`config.mk`:
```
export PLATFORM = asap7
export DESIGN_NAME = aes_spi_frontend
export DESIGN_NICKNAME = d
export VERILOG_FILES = /design/src/rtl/aes_spi_pkg.sv /design/src/rtl/spi_shift_reg.sv /design/src/rtl/aes_spi_frontend.sv
export SDC_FILE = /design/constraint.sdc
export NUM_CORES = 1
export LEC_CHECK = 0
export ABC_AREA = 0
export CORE_MARGIN = 1
export CORE_UTILIZATION = 55
export CORNER = TC
export CTS_BUF_LIST = BUFx16f_ASAP7_75t_R
export CTS_CLUSTER_DIAMETER = 8
export DETAILED_ROUTE_END_ITERATION = 6
export DONT_BUFFER_PORTS = 1
export PLACE_DENSITY = 0.73
export SYNTH_ARGS = -nofsm -noshare
export SYNTH_HDL_FRONTEND = slang
export SYNTH_HIERARCHICAL = 1
export SYNTH_MINIMUM_KEEP_SIZE = 0
export SYNTH_SLANG_ARGS = --single-unit
export TNS_END_PERCENT = 30
```
`constraint.sdc`:
```
# times in ps, capacitances in fF
create_clock -name clk -period 770 [get_ports clk]
set_clock_uncertainty 15 [all_clocks]
set_input_delay 38.5 -clock clk [delete_from_list [all_inputs] [get_ports clk]]
set_output_delay 38.5 -clock clk [all_outputs]
set_load 2 [all_outputs]
```
`src/rtl/aes_spi_pkg.sv`:
```
// Shared types and constants for the AES SPI front end.
package aes_spi_pkg;

  typedef enum logic [2:0] {
    IDLE,
    RECV,
    START,
    WAIT,
    SEND,
    DONE
  } state_e;

  localparam int PREAMBLE_BITS   = 1;
  localparam int RES_W           = 128;
  localparam int TIMEOUT_DEFAULT = 1024;

  // Serial frame length: one 128-bit block followed by an Nk-word key.
  function automatic int frame_bits(input int nk);
    return RES_W + nk * 32;
  endfunction

endpackage

```
`src/rtl/spi_shift_reg.sv`:
```
// Parameterised MSB-first shift register: parallel load has priority over
// shift; shifting moves toward the MSB and inserts sin at bit 0.
module spi_shift_reg #(
  parameter int W = 8
) (
  input  logic         clk,
  input  logic         rst,
  input  logic         load,
  input  logic [W-1:0] load_val,
  input  logic         shift,
  input  logic         sin,
  output logic [W-1:0] q,
  output logic         sout
);

  logic [W-1:0] data_q, data_d;

  // Next value: load wins, otherwise optional shift-left.
  always_comb begin
    data_d = data_q;
    if (load) begin
      data_d = load_val;
    end else if (shift) begin
      data_d = {data_q[W-2:0], sin};
    end
  end

  // Storage with asynchronous active-low clear.
  always_ff @(posedge clk or negedge rst) begin
    if (!rst) begin
      data_q <= '0;
    end else begin
      data_q <= data_d;
    end
  end

  assign q    = data_q;
  assign sout = data_q[W-1];

endmodule

```
`src/rtl/aes_spi_frontend.sv`:
```
// SPI-side front end for an AES core: receives {data, key} MSB first,
// pulses core_start, waits for core_done, then returns a '1' preamble
// followed by the 128-bit result on SDO.
// Optional WAIT watchdog: define AES_SPI_TIMEOUT_EN.
//
// state | meaning
// ------+------------------------------------------------------------
// IDLE  | CS high or frame not begun; SDO low
// RECV  | shifting frame bits in from SDI
// START | single cycle with core_start high; block/key presented
// WAIT  | waiting for core_done (or watchdog expiry)
// SEND  | preamble bit, then result MSB first
// DONE  | result sent; wait for CS to rise
module aes_spi_frontend
  import aes_spi_pkg::*;
#(
  parameter int Nk             = 4,
  parameter int Nr             = 10,
  parameter int TIMEOUT_CYCLES = TIMEOUT_DEFAULT
) (
  input  logic               clk,
  input  logic               rst,
  input  logic               CS,
  input  logic               SDI,
  output logic               SDO,
  output logic               core_start,
  output logic [RES_W-1:0]   core_data_in,
  output logic [Nk*32-1:0]   core_key,
  input  logic               core_done,
  input  logic [RES_W-1:0]   core_data_out,
  output logic               busy,
  output logic               err
);

  localparam int FRAME_BITS = frame_bits(Nk);
  localparam int KEY_W      = Nk * 32;
  localparam int CNT_W      = $clog2(FRAME_BITS + 1);
  localparam int SEND_LAST  = PREAMBLE_BITS + RES_W - 1;

  // Round count belongs to the attached core; carried here so both share one parameter set.
  localparam int nr_unused = Nr;

  state_e              state_q, state_d;
  logic [CNT_W-1:0]    cnt_q, cnt_d;
  logic                sdo_q, sdo_d;
  logic                start_q, start_d;
  logic                busy_q, busy_d;

  logic                rx_shift;
  logic                tx_load, tx_shift;
  logic [RES_W-1:0]    tx_load_val;
  logic                tx_sout;
  logic                tmr_expired;

  logic [FRAME_BITS-1:0] rx_q;
  logic                  rx_sout_unused;
  logic [RES_W-1:0]      tx_q_unused;

  spi_shift_reg #(.W(FRAME_BITS)) u_rx (
    .clk      (clk),
    .rst      (rst),
    .load     (1'b0),
    .load_val ('0),
    .shift    (rx_shift),
    .sin      (SDI),
    .q        (rx_q),
    .sout     (rx_sout_unused)
  );

  spi_shift_reg #(.W(RES_W)) u_tx (
    .clk      (clk),
    .rst      (rst),
    .load     (tx_load),
    .load_val (tx_load_val),
    .shift    (tx_shift),
    .sin      (1'b0),
    .q        (tx_q_unused),
    .sout     (tx_sout)
  );

`ifdef AES_SPI_TIMEOUT_EN
  localparam int TMR_W = $clog2(TIMEOUT_CYCLES + 1);

  logic [TMR_W-1:0] tmr_q, tmr_d;
  logic             err_q, err_d;

  assign tmr_expired = (tmr_q == '0);

  // Watchdog reloads during START and counts down through WAIT; err is sticky until the next frame begins.
  always_comb begin
    tmr_d = tmr_q;
    err_d = err_q;
    if (state_q == START) begin
      tmr_d = TMR_W'(TIMEOUT_CYCLES - 1);
    end else if (state_q == WAIT && tmr_q != '0) begin
      tmr_d = tmr_q - 1'b1;
    end
    if (state_q == IDLE && !CS) begin
      err_d = 1'b0;
    end else if (state_q == WAIT && !CS && !core_done && tmr_expired) begin
      err_d = 1'b1;
    end
  end

  // Watchdog registers.
  always_ff @(posedge clk or negedge rst) begin
    if (!rst) begin
      tmr_q <= '0;
      err_q <= 1'b0;
    end else begin
      tmr_q <= tmr_d;
      err_q <= err_d;
    end
  end

  assign err = err_q;
`else
  localparam int timeout_unused = TIMEOUT_CYCLES;

  assign tmr_expired = 1'b0;
  assign err         = 1'b0;
`endif

  // Sequencing: next state, bit counter, shift controls and next registered outputs.
  always_comb begin
    state_d     = state_q;
    cnt_d       = cnt_q;
    sdo_d       = 1'b0;
    start_d     = 1'b0;
    rx_shift    = 1'b0;
    tx_load     = 1'b0;
    tx_shift    = 1'b0;
    tx_load_val = core_data_out;
    unique case (state_q)
      IDLE: begin
        if (!CS) begin
          rx_shift = 1'b1;
          cnt_d    = CNT_W'(1);
          state_d  = RECV;
        end
      end
      RECV: begin
        if (CS) begin
          cnt_d   = '0;
          state_d = IDLE;
        end else begin
          rx_shift = 1'b1;
          if (cnt_q == CNT_W'(FRAME_BITS - 1)) begin
            cnt_d   = '0;
            start_d = 1'b1;
            state_d = START;
          end else begin
            cnt_d = cnt_q + 1'b1;
          end
        end
      end
      START: begin
        state_d = CS ? IDLE : WAIT;
      end
      WAIT: begin
        if (CS) begin
          state_d = IDLE;
        end else if (core_done || tmr_expired) begin
          // A timed-out WAIT still sends the preamble, then an all-zero result.
          tx_load     = 1'b1;
          tx_load_val = core_done ? core_data_out : '0;
          sdo_d       = 1'b1;
          cnt_d       = '0;
          state_d     = SEND;
        end
      end
      SEND: begin
        if (CS) begin
          cnt_d   = '0;
          state_d = IDLE;
        end else if (cnt_q == CNT_W'(SEND_LAST)) begin
          cnt_d   = '0;
          state_d = DONE;
        end else begin
          sdo_d    = tx_sout;
          tx_shift = 1'b1;
          cnt_d    = cnt_q + 1'b1;
        end
      end
      DONE: begin
        if (CS) begin
          state_d = IDLE;
        end
      end
      default: begin
        cnt_d   = '0;
        state_d = IDLE;
      end
    endcase
    busy_d = (state_d != IDLE);
  end

  // State and registered outputs.
  always_ff @(posedge clk or negedge rst) begin
    if (!rst) begin
      state_q <= IDLE;
      cnt_q   <= '0;
      sdo_q   <= 1'b0;
      start_q <= 1'b0;
      busy_q  <= 1'b0;
    end else begin
      state_q <= state_d;
      cnt_q   <= cnt_d;
      sdo_q   <= sdo_d;
      start_q <= start_d;
      busy_q  <= busy_d;
    end
  end

  assign SDO          = sdo_q;
  assign core_start   = start_q;
  assign busy         = busy_q;
  assign core_data_in = rx_q[FRAME_BITS-1 -: RES_W];
  assign core_key     = rx_q[KEY_W-1:0];

endmodule

```
**After elaboration in Yosys (flattened, before gate mapping)**

Cells that the tools add are included.

- RAM bits: 0
- Memories: 0
- Register bits: 399
- Latch bits: 0
- Memory bits (read-only): 0
- Bits of input ports: 133
- Output and inout port bits: 260

- Mux-type cells: 34
- Add/subtract/negate cells: 1
- Shift operators: 0
- Order comparisons: 0
- Reductions and logical operators: 6
- $mul: 0
- Bitwise operators: 1
- Eq/ne operators: 10
- Div/mod/pow operators: 0

Operators by type and width:

| kind | count |
|---|---|
| 128-bit two-way mux | 2 |
| 9-bit two-way mux | 7 |
| 9-bit case mux with 5 select lines | 1 |
| 3-bit two-way mux | 8 |
| 9-bit by 8-bit equality test with 1-bit output (second input constant) | 2 |
| 3-bit case mux with 6 select lines | 1 |
| 1-bit two-way mux | 13 |
| 9-bit by 1-bit adder with 9-bit output (second input constant) | 1 |
| 3-bit by 2-bit equality test with 1-bit output (second input constant) | 2 |
| 3-bit equality test (second input constant) | 2 |
| 2-bit != test (second input constant) | 3 |
| 4-bit AND reduction | 1 |
| 2-bit OR reduction | 2 |
| 3-bit by 1-bit equality test with 1-bit output (second input constant) | 1 |
| 3-bit logical NOT | 1 |
| 3-bit nonzero test | 1 |
| 2-bit two-way mux | 1 |
| 1-bit case mux with 2 select lines | 1 |
| 2-bit nonzero test | 1 |
| 1-bit NOT | 1 |

**Logic depth before layout (Yosys ltp)**

Gate-level depths: netlist of the first run.

- Word-level depth: 6
- Gate-level depth with buffers: 9

**Hierarchy**

The synthesis of the first run kept the hierarchy.

By module, submodules not included:

| module | seq. area each (um^2) | cells each | area an instance (um^2) | times used |
|---|---|---|---|---|
| spi_shift_reg (u_rx) | 97.044 | 1,397 | 199.236 | 1 |
| spi_shift_reg (u_tx) | 48.522 | 701 | 100.019 | 1 |
| aes_spi_frontend | 5.686 | 103 | 13.530 | 1 |

**Worst setup path after synthesis of the first run**

No wires, ideal clock.

- Path kind: register -> register
- Start: reg cnt_q[0]
- End: reg u_tx.data_q[10] (netlist: u_tx/q[10])
- Path buffers: 3
- Cell stages (with the launch flop): 9
- Data arrival time: 307.4 ps
- Setup slack: 439.2 ps
- Data required time: 746.6 ps
- Clock period less this slack: 330.8 ps
- Path through: DFFASRHQNx1 -> AND2x2 -> AND5x1 -> NOR2x1 -> BUFx6f -> BUFx6f -> BUFx2 -> OA211x2 -> AO21x2

- Longest elaborated chain between the ends: 5

RTL lines:

| element | line | source |
|---|---|---|
| start: declaration | aes_spi_frontend.sv:44 | `logic [CNT_W-1:0] cnt_q, cnt_d;` |
| start signal: assignment | aes_spi_frontend.sv:208 | `cnt_q <= cnt_d;` |
| 9-bit by 8-bit equality test with 1-bit output | aes_spi_frontend.sv:176 | `end else if (cnt_q == CNT_W'(SEND_LAST)) begin` |
| 1-bit two-way mux | aes_spi_frontend.sv:176 |  |
| 1-bit two-way mux | aes_spi_frontend.sv:173 | `if (CS) begin` |
| 1-bit two-way mux | aes_spi_frontend.sv:134 | `unique case (state_q)` |
| via tx_shift | aes_spi_frontend.sv:50 | `logic tx_load, tx_shift;` |
| 2-bit nonzero test (no line) | -- |  |
| end signal: assignment | spi_shift_reg.sv:33 | `data_q <= data_d;` |
| end: declaration | spi_shift_reg.sv:16 | `logic [W-1:0] data_q, data_d;` |

The timed path passes the listed nets, and every way through them passes these cells.
A chain may end at the register's enable or synchronous reset.

**Worst setup path in the final report of the first run**

- Start: reg state_q[1]
- End: reg u_tx.data_q[51] (netlist: u_tx/q[51])

- Longest elaborated chain between the ends: 3

RTL lines:

| element | line | source |
|---|---|---|
| start: declaration | aes_spi_frontend.sv:43 | `state_e state_q, state_d;` |
| start signal: assignment | aes_spi_frontend.sv:207 | `state_q <= state_d;` |
| 3-bit by 2-bit equality test with 1-bit output * | aes_spi_frontend.sv:134 |  |
| 1-bit two-way mux * | aes_spi_frontend.sv:134 |  |
| via tx_load | aes_spi_frontend.sv:50 |  |
| 128-bit two-way mux or 2-bit nonzero test (tied branches) | -- |  |

The timed path passes the listed nets; every way through them passes the cells marked *.

==> results of run 1 <==
[registers in the layout, summed over array words and instances, names as in the netlist]
signal	count
u_rx/q	256
cnt_q	9
core_start	1
busy	1
state_q	3
u_tx/q	128
SDO	1
[power groups by stage]
stage          logic (mW)  registers [mW]  clock network (mW)
3_5_place_dp        0.253           0.590                   0
6_report            0.312           0.582               0.569
3_3_place_gp        0.250           0.590                   0
5_1_grt             0.326           0.584               0.591
2_1_floorplan       0.236           0.586                   0
4_1_cts             0.303           0.581               0.571
[path summary, 6_finish.rpt]
kind | start | end | slack, ps | cells after the start
worst min-delay path | rst | u_rx/q[23] | 5 | 4
worst max register to register | state_q[1] | u_tx/q[51] | 210 | 9
max in group asynchronous | rst | u_tx/q[0] | 558 | 4
worst max-delay path | state_q[1] | u_tx/q[51] | 210 | 9
worst min register to register | cnt_q[7] | cnt_q[7] | 46 | 1
min in group clk | core_done | state_q[2] | 7 | 3
[per-layer routing]
layer / global-route usage (%) / vias to the layer above / routed length, um
M1: - / 8713 / -
M2: 29.1 / 13100 / 2340
M3: 27.0 / 2244 / 3750
M4: 4.47 / 306 / 1090
M5: 2.89 / 2 / 309
M6: 0.0837 / 2 / 4
M7: 0.0167 / - / 1
[cell type report]
| cell class | count | area [um^2] | share of cell area, % |
|---|---|---|---|
| tap | 176 | 5.13 | 1.35 |
| inverter | 402 | 17.6 | 4.63 |
| timing repair buffer | 537 | 41.4 | 10.9 |
| sequential | 399 | 151 | 39.7 |
| tie | 662 | 29.0 | 7.59 |
| clock buffer | 31 | 9.94 | 2.61 |
| multi-input combinational | 1220 | 123 | 32.3 |
| clock inverter | 26 | 3.95 | 1.04 |
[metrics by stage]
stage                     cells  utilization [%]
after global placement     2871             58.0
after floorplan            2857                -
after detailed placement   2871             58.0
final                      3453             67.4
after global routing       3453             67.4
after CTS                  3451             67.3
[worst reg2reg max path, stage delays in order, from the launching register on]
cell and delay, ps:
DFFASRHQNx1 81, INVx3 22, AND3x1 35, AND3x1 31, BUFx6f 37, INVx2 42, BUFx3 69, OA211x2 168
AO21x2 29, BUFx2 20
==> results.ini, run 1 <==
[cells_and_area]
fin_area_um2 = 381
area_growth_pct = 22.0
drive_gt1_share_pct = 39.5
diodes = 0
fin_nets = 3386
fillCellCount = 2591
final_common_cell = BUFx2
final_cell_mix = 521 x BUFx2, 401 x INVx1, 399 x DFFASRHQNx1, 399 x TIEHIx1

[pwr]
pwr-share-seq_pct = 39.8
power.clock.fraction_pct = 38.9
leakage_nw = 246
irDropWorstVdd_uv = 2220
power_mw = 1.46
p_sw_share_pct = 32.6
powerDensity_nw_per_um2 = 3840
intPower_uw = 986
combPwrFrac_pct = 21.3
p_sw_uw = 476

[detailed_routing]
drt-initial-drc-count = 1106
drt-wirelength-per-cell_um = 2.17
drt_pass1_iterations = 6
via_per_inst = 7.04
wirelength_um = 7490
vias = 24300
ant_nets = 0
route.detailed.drc = 0

[floorplan]
std_cell_rows = 88
start_util_pct = 55.3
die_w_um = 25.8
die_area_um2 = 668
io_pins = 393
core_area_um2 = 566
die_y_um = 25.8

[critical_path]
startpoint_type = register
crit_top_cell = AND3x1
arrival_ps = 617
cp_max_fo = 112
critical_path.cell_chain = INVx3 -> AND3x1 -> AND3x1 -> BUFx6f -> INVx2 -> BUFx3 -> OA211x2 -> AO21x2 -> BUFx2
crit_type = reg2reg
cp-end-kind = register
path_buf_inv = 5
crit_slowest_cell = OA211x2
crit_family = buffers and inverters
cp_slowest_stage_delay_ps = 106
cp.required_ps = 827

[placed_design]
port_buffers = 0
gp_congestion = 0.584
dp_hpwl_um = 4150
pre_cts_slack_ps = 225
placed_area_um2 = 328

[yosys]
synth.avg_cell_area_um2 = 0.142
synth_area_um2 = 313
yosys_warnings = 34
syn_inst = 2199

[hold_path]
hold_path.class = in2async

[sta]
holdWs_ps = 5.38
setup_ws_ps = 210
clock.fmax_ghz = 1.79
tightest_slew_ps = 551
final_max_slew_viol_count = 216
slew-limit-headroom_pct = -72.1
hold_violations = 0
layout_min_cycle_time_ps = 560
fin_crit_sh_pct = 72.7
rsz0062_at_grt = no
setup_viol = 0
setup_tns_ps = 0

[clocking]
cts_tree = built
cts_made_buffers = 31
cts_max_level = 1
root_buffer = BUFx16f
postCtsSetupBuffers = 0
cts_sinks = 399
path_clk_slew_ps = 18
clockBufferDepth = 3
clk_latency_ps = 83
ctsHoldBuffers = 523

[flow_run]
cap_violations = 0

[grt]
grt_max_degree = 257
grt_pass1_vias = 21700
grt_overflow = 0
grt_pass1_wl_um = 11500
track_usage_pct = 13.0

[run_status]
status = complete, but fails checks
violations = slew limit

(Power assumes the default switching activity.)
==> run 2, diff against run 1 <==
- ABC_AREA: 0 -> 1
- clock period: 770 -> 575 ps (I/O delays scaled with it)
==> run 2 against run 1 <==
Compared with the run above: the run still ends with slew limit unresolved; setup slack lost 120 ps; combinational power grew 31%; register-to-register slack lost 120 ps; maximum frequency grew 15%; non-clock buffer count shrank 34; routed wire length shrank 5.5%; sequential power grew 15%; synthesized area grew 12%; core utilization shrank 0.22 points.
==> results.ini, run 2 <==
[pwr]
leakage_nw = 327  ; was 246 nW
irDropWorstVdd_uv = 2600  ; was 2220 uV
intPower_mw = 1.23  ; was 986 uW
powerDensity_nw_per_um2 = 4450  ; was 3840 nW/um^2
power_mw = 1.89  ; was 1.46 mW
power.clock.fraction_pct = 43.1  ; was 38.9%
p_sw_uw = 665  ; was 476 uW
p_sw_share_pct = 35.2  ; was 32.6%
pwr-share-seq_pct = 35.3  ; was 39.8%
combPwrFrac_pct = 21.6  ; was 21.3%

[sta]
clock.fmax_ghz = 2.05  ; was 1.79 GHz
rsz0062_at_grt = no  ; unchanged
slew-limit-headroom_pct = -83.9  ; was -72.1%
tightest_slew_ps = 588  ; was 551 ps
layout_min_cycle_time_ps = 487  ; was 560 ps
setup_ws_ps = 87.7  ; was 210 ps
fin_crit_sh_pct = 84.7  ; was 72.7%
setup_viol = 0  ; unchanged
hold_violations = 0  ; unchanged
final_max_slew_viol_count = 278  ; was 216
setup_tns_ps = 0  ; unchanged
holdWs_ps = 0.991  ; was 5.38 ps

[cells_and_area]
area_growth_pct = 21.3  ; was 22.0%
instances_no_fill = 3885  ; was 3453
drive_gt1_share_pct = 31.8  ; was 39.5%
fillCellCount = 3034  ; was 2591
final_cell_mix = 579 x NAND2x1, 470 x BUFx2, 409 x INVx1  ; was 521 x BUFx2, 401 x INVx1, 399 x DFFASRHQNx1, 399 x TIEHIx1
fin_util_pct = 67.2  ; was 67.4%
fin_area_um2 = 425  ; was 381 um^2
diodes = 0  ; unchanged
final_common_cell = NAND2x1  ; was BUFx2
fin_nets = 3759  ; was 3386
largest_reg_flops = 256  ; unchanged

[grt]
grt_overflow = 0  ; unchanged
grt_pass1_vias = 22300  ; was 21700
track_usage_pct = 11.5  ; was 13.0%
grt_max_degree = 260  ; was 257
grt_pass1_wl_um = 11200  ; was 11500 um

[yosys]
yosys_warnings = 34  ; unchanged
syn_inst = 2563  ; was 2199
synth_area_um2 = 350  ; was 313 um^2
synth.avg_cell_area_um2 = 0.137  ; was 0.142 um^2

[placed_design]
dpl.cell_count = 3351  ; was 2871
pre_cts_slack_ps = 143  ; was 225 ps
port_buffers = 0  ; unchanged
gp_congestion = 0.562  ; was 0.584
dp_hpwl_um = 4650  ; was 4150 um
placed_area_um2 = 376  ; was 328 um^2

[detailed_routing]
wirelength_um = 7070  ; was 7490 um
route.detailed.drc = 0  ; unchanged
drt_pass1_iterations = 4  ; was 6
vias = 23100  ; was 24300
ant_nets = 0  ; unchanged
via_per_inst = 5.96  ; was 7.04
drt-wirelength-per-cell_um = 1.82  ; was 2.17 um
drt-initial-drc-count = 455  ; was 1106

[floorplan]
io_pins = 393  ; unchanged
die_area_um2 = 741  ; was 668 um^2
core_area_um2 = 632  ; was 566 um^2
start_util_pct = 55.4  ; was 55.3%
die_w_um = 27.2  ; was 25.8 um
die_y_um = 27.2  ; was 25.8 um
std_cell_rows = 93  ; was 88

[critical_path]
startpoint_type = register  ; unchanged
arrival_ps = 543  ; was 617 ps
reg2reg_depth = 11  ; was 9
reg2reg_to = u_tx/q[107]  ; was u_tx/q[51]
regToRegSetupSlack_ps = 88  ; was 210 ps
crit_type = reg2reg  ; unchanged
cp_max_fo = 50  ; was 112
regToRegStartpoint = state_q[1]  ; unchanged
cp-end-kind = register  ; unchanged
cp.required_ps = 631  ; was 827 ps

[clocking]
clk_latency_ps = 77  ; was 83 ps
postCtsSetupBuffers = 0  ; unchanged
cts_made_buffers = 34  ; was 31
clockBufferDepth = 3  ; unchanged
root_buffer = BUFx16f  ; unchanged
ctsHoldBuffers = 472  ; was 523
cts_tree = built  ; unchanged
cts_max_level = 2  ; was 1
path_clk_slew_ps = 13  ; was 18 ps
cts_sinks = 399  ; unchanged

[run_status]
violations = slew limit  ; unchanged
status = complete, but fails checks  ; unchanged

[hold_path]
hold_path.class = in2async  ; unchanged

[flow_run]
cap_violations = 0  ; unchanged

==> run 2: power by group through the flow <==
stage / registers [mW] / logic, mW / clock network (mW)
final: 0.667 / 0.409 / 0.814
after detailed placement: 0.679 / 0.381 / 0
after global routing: 0.669 / 0.432 / 0.847
after CTS: 0.667 / 0.405 / 0.821
after global placement: 0.678 / 0.376 / 0
after floorplan: 0.674 / 0.348 / 0
==> run 2: area by class of cell <==
class	count	area [um^2]	share of cell area (%)
Multi-Input combinational cell	1621	166	39.2
Sequential cell	399	151	35.6
Timing Repair Buffer	503	39.0	9.19
Tie cell	658	28.8	6.78
Inverter	409	18.0	4.23
Clock buffer	37	11.9	2.80
Tap cell	233	6.79	1.60
Clock inverter	25	2.46	0.580
==> run 2: worst max-delay path, stage by stage, from the launching register on <==
cell,delay (ps)
DFFASRHQNx1,71
INVx2,25
NAND2x1,21
INVx1,18
AND3x1,34
BUFx3,48
NOR2x2,72
BUFx6f,63
AOI21x1,28
BUFx2,25
NAND2x1,8
BUFx2,19
==> run 2: worst max path at each step <==
stage | start | endpoint | slack, ps
2_1_floorplan | state_q[0] | u_tx/q[100] | 238
3_3_place_gp | state_q[2] | u_tx/q[90] | 149
3_5_place_dp | state_q[2] | u_tx/q[127] | 143
4_1_cts | state_q[1] | u_tx/q[111] | 111
5_1_grt | state_q[1] | u_tx/q[107] | 76
6_report | state_q[1] | u_tx/q[107] | 88
==> run 2: per-layer routing <==
metal,GRT usage [%],wire length (um),vias to the layer above
M1,-,-,9072
M2,24.5,2330,12500
M3,24.6,3630,1254
M4,4.56,804,303
M5,2.89,311,0
M6,0,0,0
M7,0,0,-
==> run 3, diff against run 2 <==
- PLACE_DENSITY: 0.73 -> 0.76
- clock period: 575 -> 400 ps (I/O delays scaled with it)
==> run 3 against run 2 <==
Compared with the run above: clock power up 49%; global-route usage up 0.76 points; sequential share of layout area down 0.75 points; non-clock buffer count up 76; register-to-register slack worse by 88 ps; cell count up 2.0%; largest power group unchanged; the run ends with setup timing unresolved; maximum frequency up 22%.
==> results.ini, run 3 (synthesis results as in run 2) <==
[run_status]
status = complete, but fails checks  ; unchanged
violations = setup timing  ; was slew limit

[sta]
slew-limit-headroom_pct = 15.8  ; was -83.9%
fin_crit_sh_pct = 100  ; was 84.7%
final_max_slew_viol_count = 0  ; was 278
setup_ws_ps = -0.184  ; was 87.7 ps
tightest_slew_ps = 269  ; was 588 ps
layout_min_cycle_time_ps = 400  ; was 487 ps
hold_violations = 0  ; unchanged
setup_viol = 1  ; was 0
clock.fmax_ghz = 2.50  ; was 2.05 GHz
rsz0062_at_grt = no  ; unchanged

[clocking]
cts_sinks = 399  ; unchanged
cts_max_level = 2  ; unchanged
clk_latency_ps = 76  ; was 77 ps
cts_made_buffers = 34  ; unchanged
cts_tree = built  ; unchanged
root_buffer = BUFx16f  ; unchanged
clockBufferDepth = 3  ; unchanged
path_clk_slew_ps = 15  ; was 13 ps

[cells_and_area]
instances_no_fill = 3961  ; was 3885
largest_reg_flops = 256  ; unchanged
area_growth_pct = 23.9  ; was 21.3%
fin_util_pct = 68.6  ; was 67.2%
fin_nets = 3835  ; was 3759
final_common_cell = NAND2x1  ; unchanged
diodes = 0  ; unchanged
drive_gt1_share_pct = 33.4  ; was 31.8%
final_cell_mix = 578 x NAND2x1, 534 x BUFx2, 406 x INVx1  ; was 579 x NAND2x1, 470 x BUFx2, 409 x INVx1

[critical_path]
cp-end-kind = register  ; unchanged
path_buf_inv = 4  ; was 6
crit_type = reg2reg  ; unchanged
crit_slowest_cell = DFFASRHQNx1  ; was NOR2x2
cp_max_fo = 56  ; was 50
critical_path.cell_chain = BUFx3 -> BUFx3 -> NAND2x1 -> NOR2x2 -> INVx2 -> NOR2x2 -> BUFx24 -> AOI21x1 -> NAND2x1  ; was INVx2 -> NAND2x1 -> INVx1 -> AND3x1 -> BUFx3 -> NOR2x2 -> BUFx6f -> AOI21x1 -> BUFx2 -> NAND2x1 -> BUFx2
arrival_ps = 451  ; was 543 ps
regToRegSetupSlack_ps = -0.2  ; was 88 ps
crit_family = buffers and inverters  ; unchanged
cp.required_ps = 451  ; was 631 ps
cp_slowest_stage_delay_ps = 69  ; was 72 ps
startpoint_type = register  ; unchanged

[placed_design]
dp_hpwl_um = 4690  ; was 4650 um
dpl.cell_count = 3352  ; was 3351
gp_congestion = 0.557  ; was 0.562
port_buffers = 0  ; unchanged
pre_cts_slack_ps = 53.9  ; was 143 ps

[detailed_routing]
drt-initial-drc-count = 546  ; was 455
wl_m4_um = 847  ; was 804 um
routed-wl-m3_um = 4010  ; was 3630 um
wirelength_um = 7600  ; was 7070 um
wl_m2_um = 2390  ; was 2330 um
drt-wirelength-per-cell_um = 1.92  ; was 1.82 um
drt_pass1_iterations = 4  ; unchanged
ant_nets = 0  ; unchanged
vias = 23800  ; was 23100
via_per_inst = 6.02  ; was 5.96
route.detailed.drc = 0  ; unchanged

[floorplan]
die_area_um2 = 741  ; unchanged
die_y_um = 27.2  ; unchanged
io_pins = 393  ; unchanged
std_cell_rows = 93  ; unchanged
core_area_um2 = 632  ; unchanged
die_w_um = 27.2  ; unchanged
start_util_pct = 55.4  ; unchanged

[pwr]
irDropWorstVdd_uv = 3280  ; was 2600 uV
leakage_nw = 342  ; was 327 nW
power_mw = 2.77  ; was 1.89 mW
powerDensity_nw_per_um2 = 6370  ; was 4450 nW/um^2

[grt]
grt_pass1_vias = 23200  ; was 22300
grt_max_degree = 260  ; unchanged
track_usage_pct = 12.3  ; was 11.5%
grt_pass1_wl_um = 11900  ; was 11200 um
grt_overflow = 0  ; unchanged

[hold_path]
hold_path.class = in2async  ; unchanged

[flow_run]
cap_violations = 0  ; unchanged

[run 3: final cells by class]
class	instances	area, um^2
clock inverters	25	3.47
repair buffers	579	46.9
inverters	409	18.0
fillers	2851	198
flip-flops and latches	399	151
well taps	233	6.79
clock buffers	37	11.9
tie cells	658	28.8
multi-input cells	1621	167
[run 3: tightest hold or removal path, cell delays in order]
cell and delay, ps:
BUFx2 13, BUFx2 16, BUFx2 17, BUFx8 24, BUFx24 36
[run 3: final timing paths]
kind,startpoint,end,cells past startpoint
max in group asynchronous,rst,u_rx/q[51],6
max reg2reg,state_q[2],u_rx/q[201],9
min in group clk,core_data_out[70],u_tx/q[70],7
min,rst,u_rx/q[118],5
min reg2reg,u_tx/q[127],SDO,2
max,state_q[2],u_rx/q[201],9
[run 3: what timing repair did]
action,4_1_cts,5_1_grt
setup buffers,0,9
hold buffers,536,0
setup endpoints to repair,0,96
endpoints found under the hold margin,545,0
[run 3: through the flow]
stage,hold WS [ps],TNS (ps),instance area (um^2)
after floorplan,-16.2,0,379
after global placement,-14.3,0,377
after detailed placement,-13.3,0,377
after CTS,1.67,0,432
after global routing,6.36,0,434
final,11.5,-0.184,434
[run 3: power breakdown]
group	switching, mW	internal (mW)	leakage (nW)
sequential	0.0314	0.927	64.3
clock	0.534	0.671	22.0
combinational	0.423	0.177	256
[run 3: metal layers]
| layer | up-vias | GRT usage (%) | part of all wire (%) |
|---|---|---|---|
| M2 | 12900 | 25.2 | 31 |
| M3 | 1406 | 26.8 | 53 |
| M6 | 0 | 0 | 0 |
| M1 | 9224 | - | - |
| M7 | - | 0 | 0 |
| M4 | 314 | 4.92 | 11 |
| M5 | 0 | 3.20 | 4.6 |
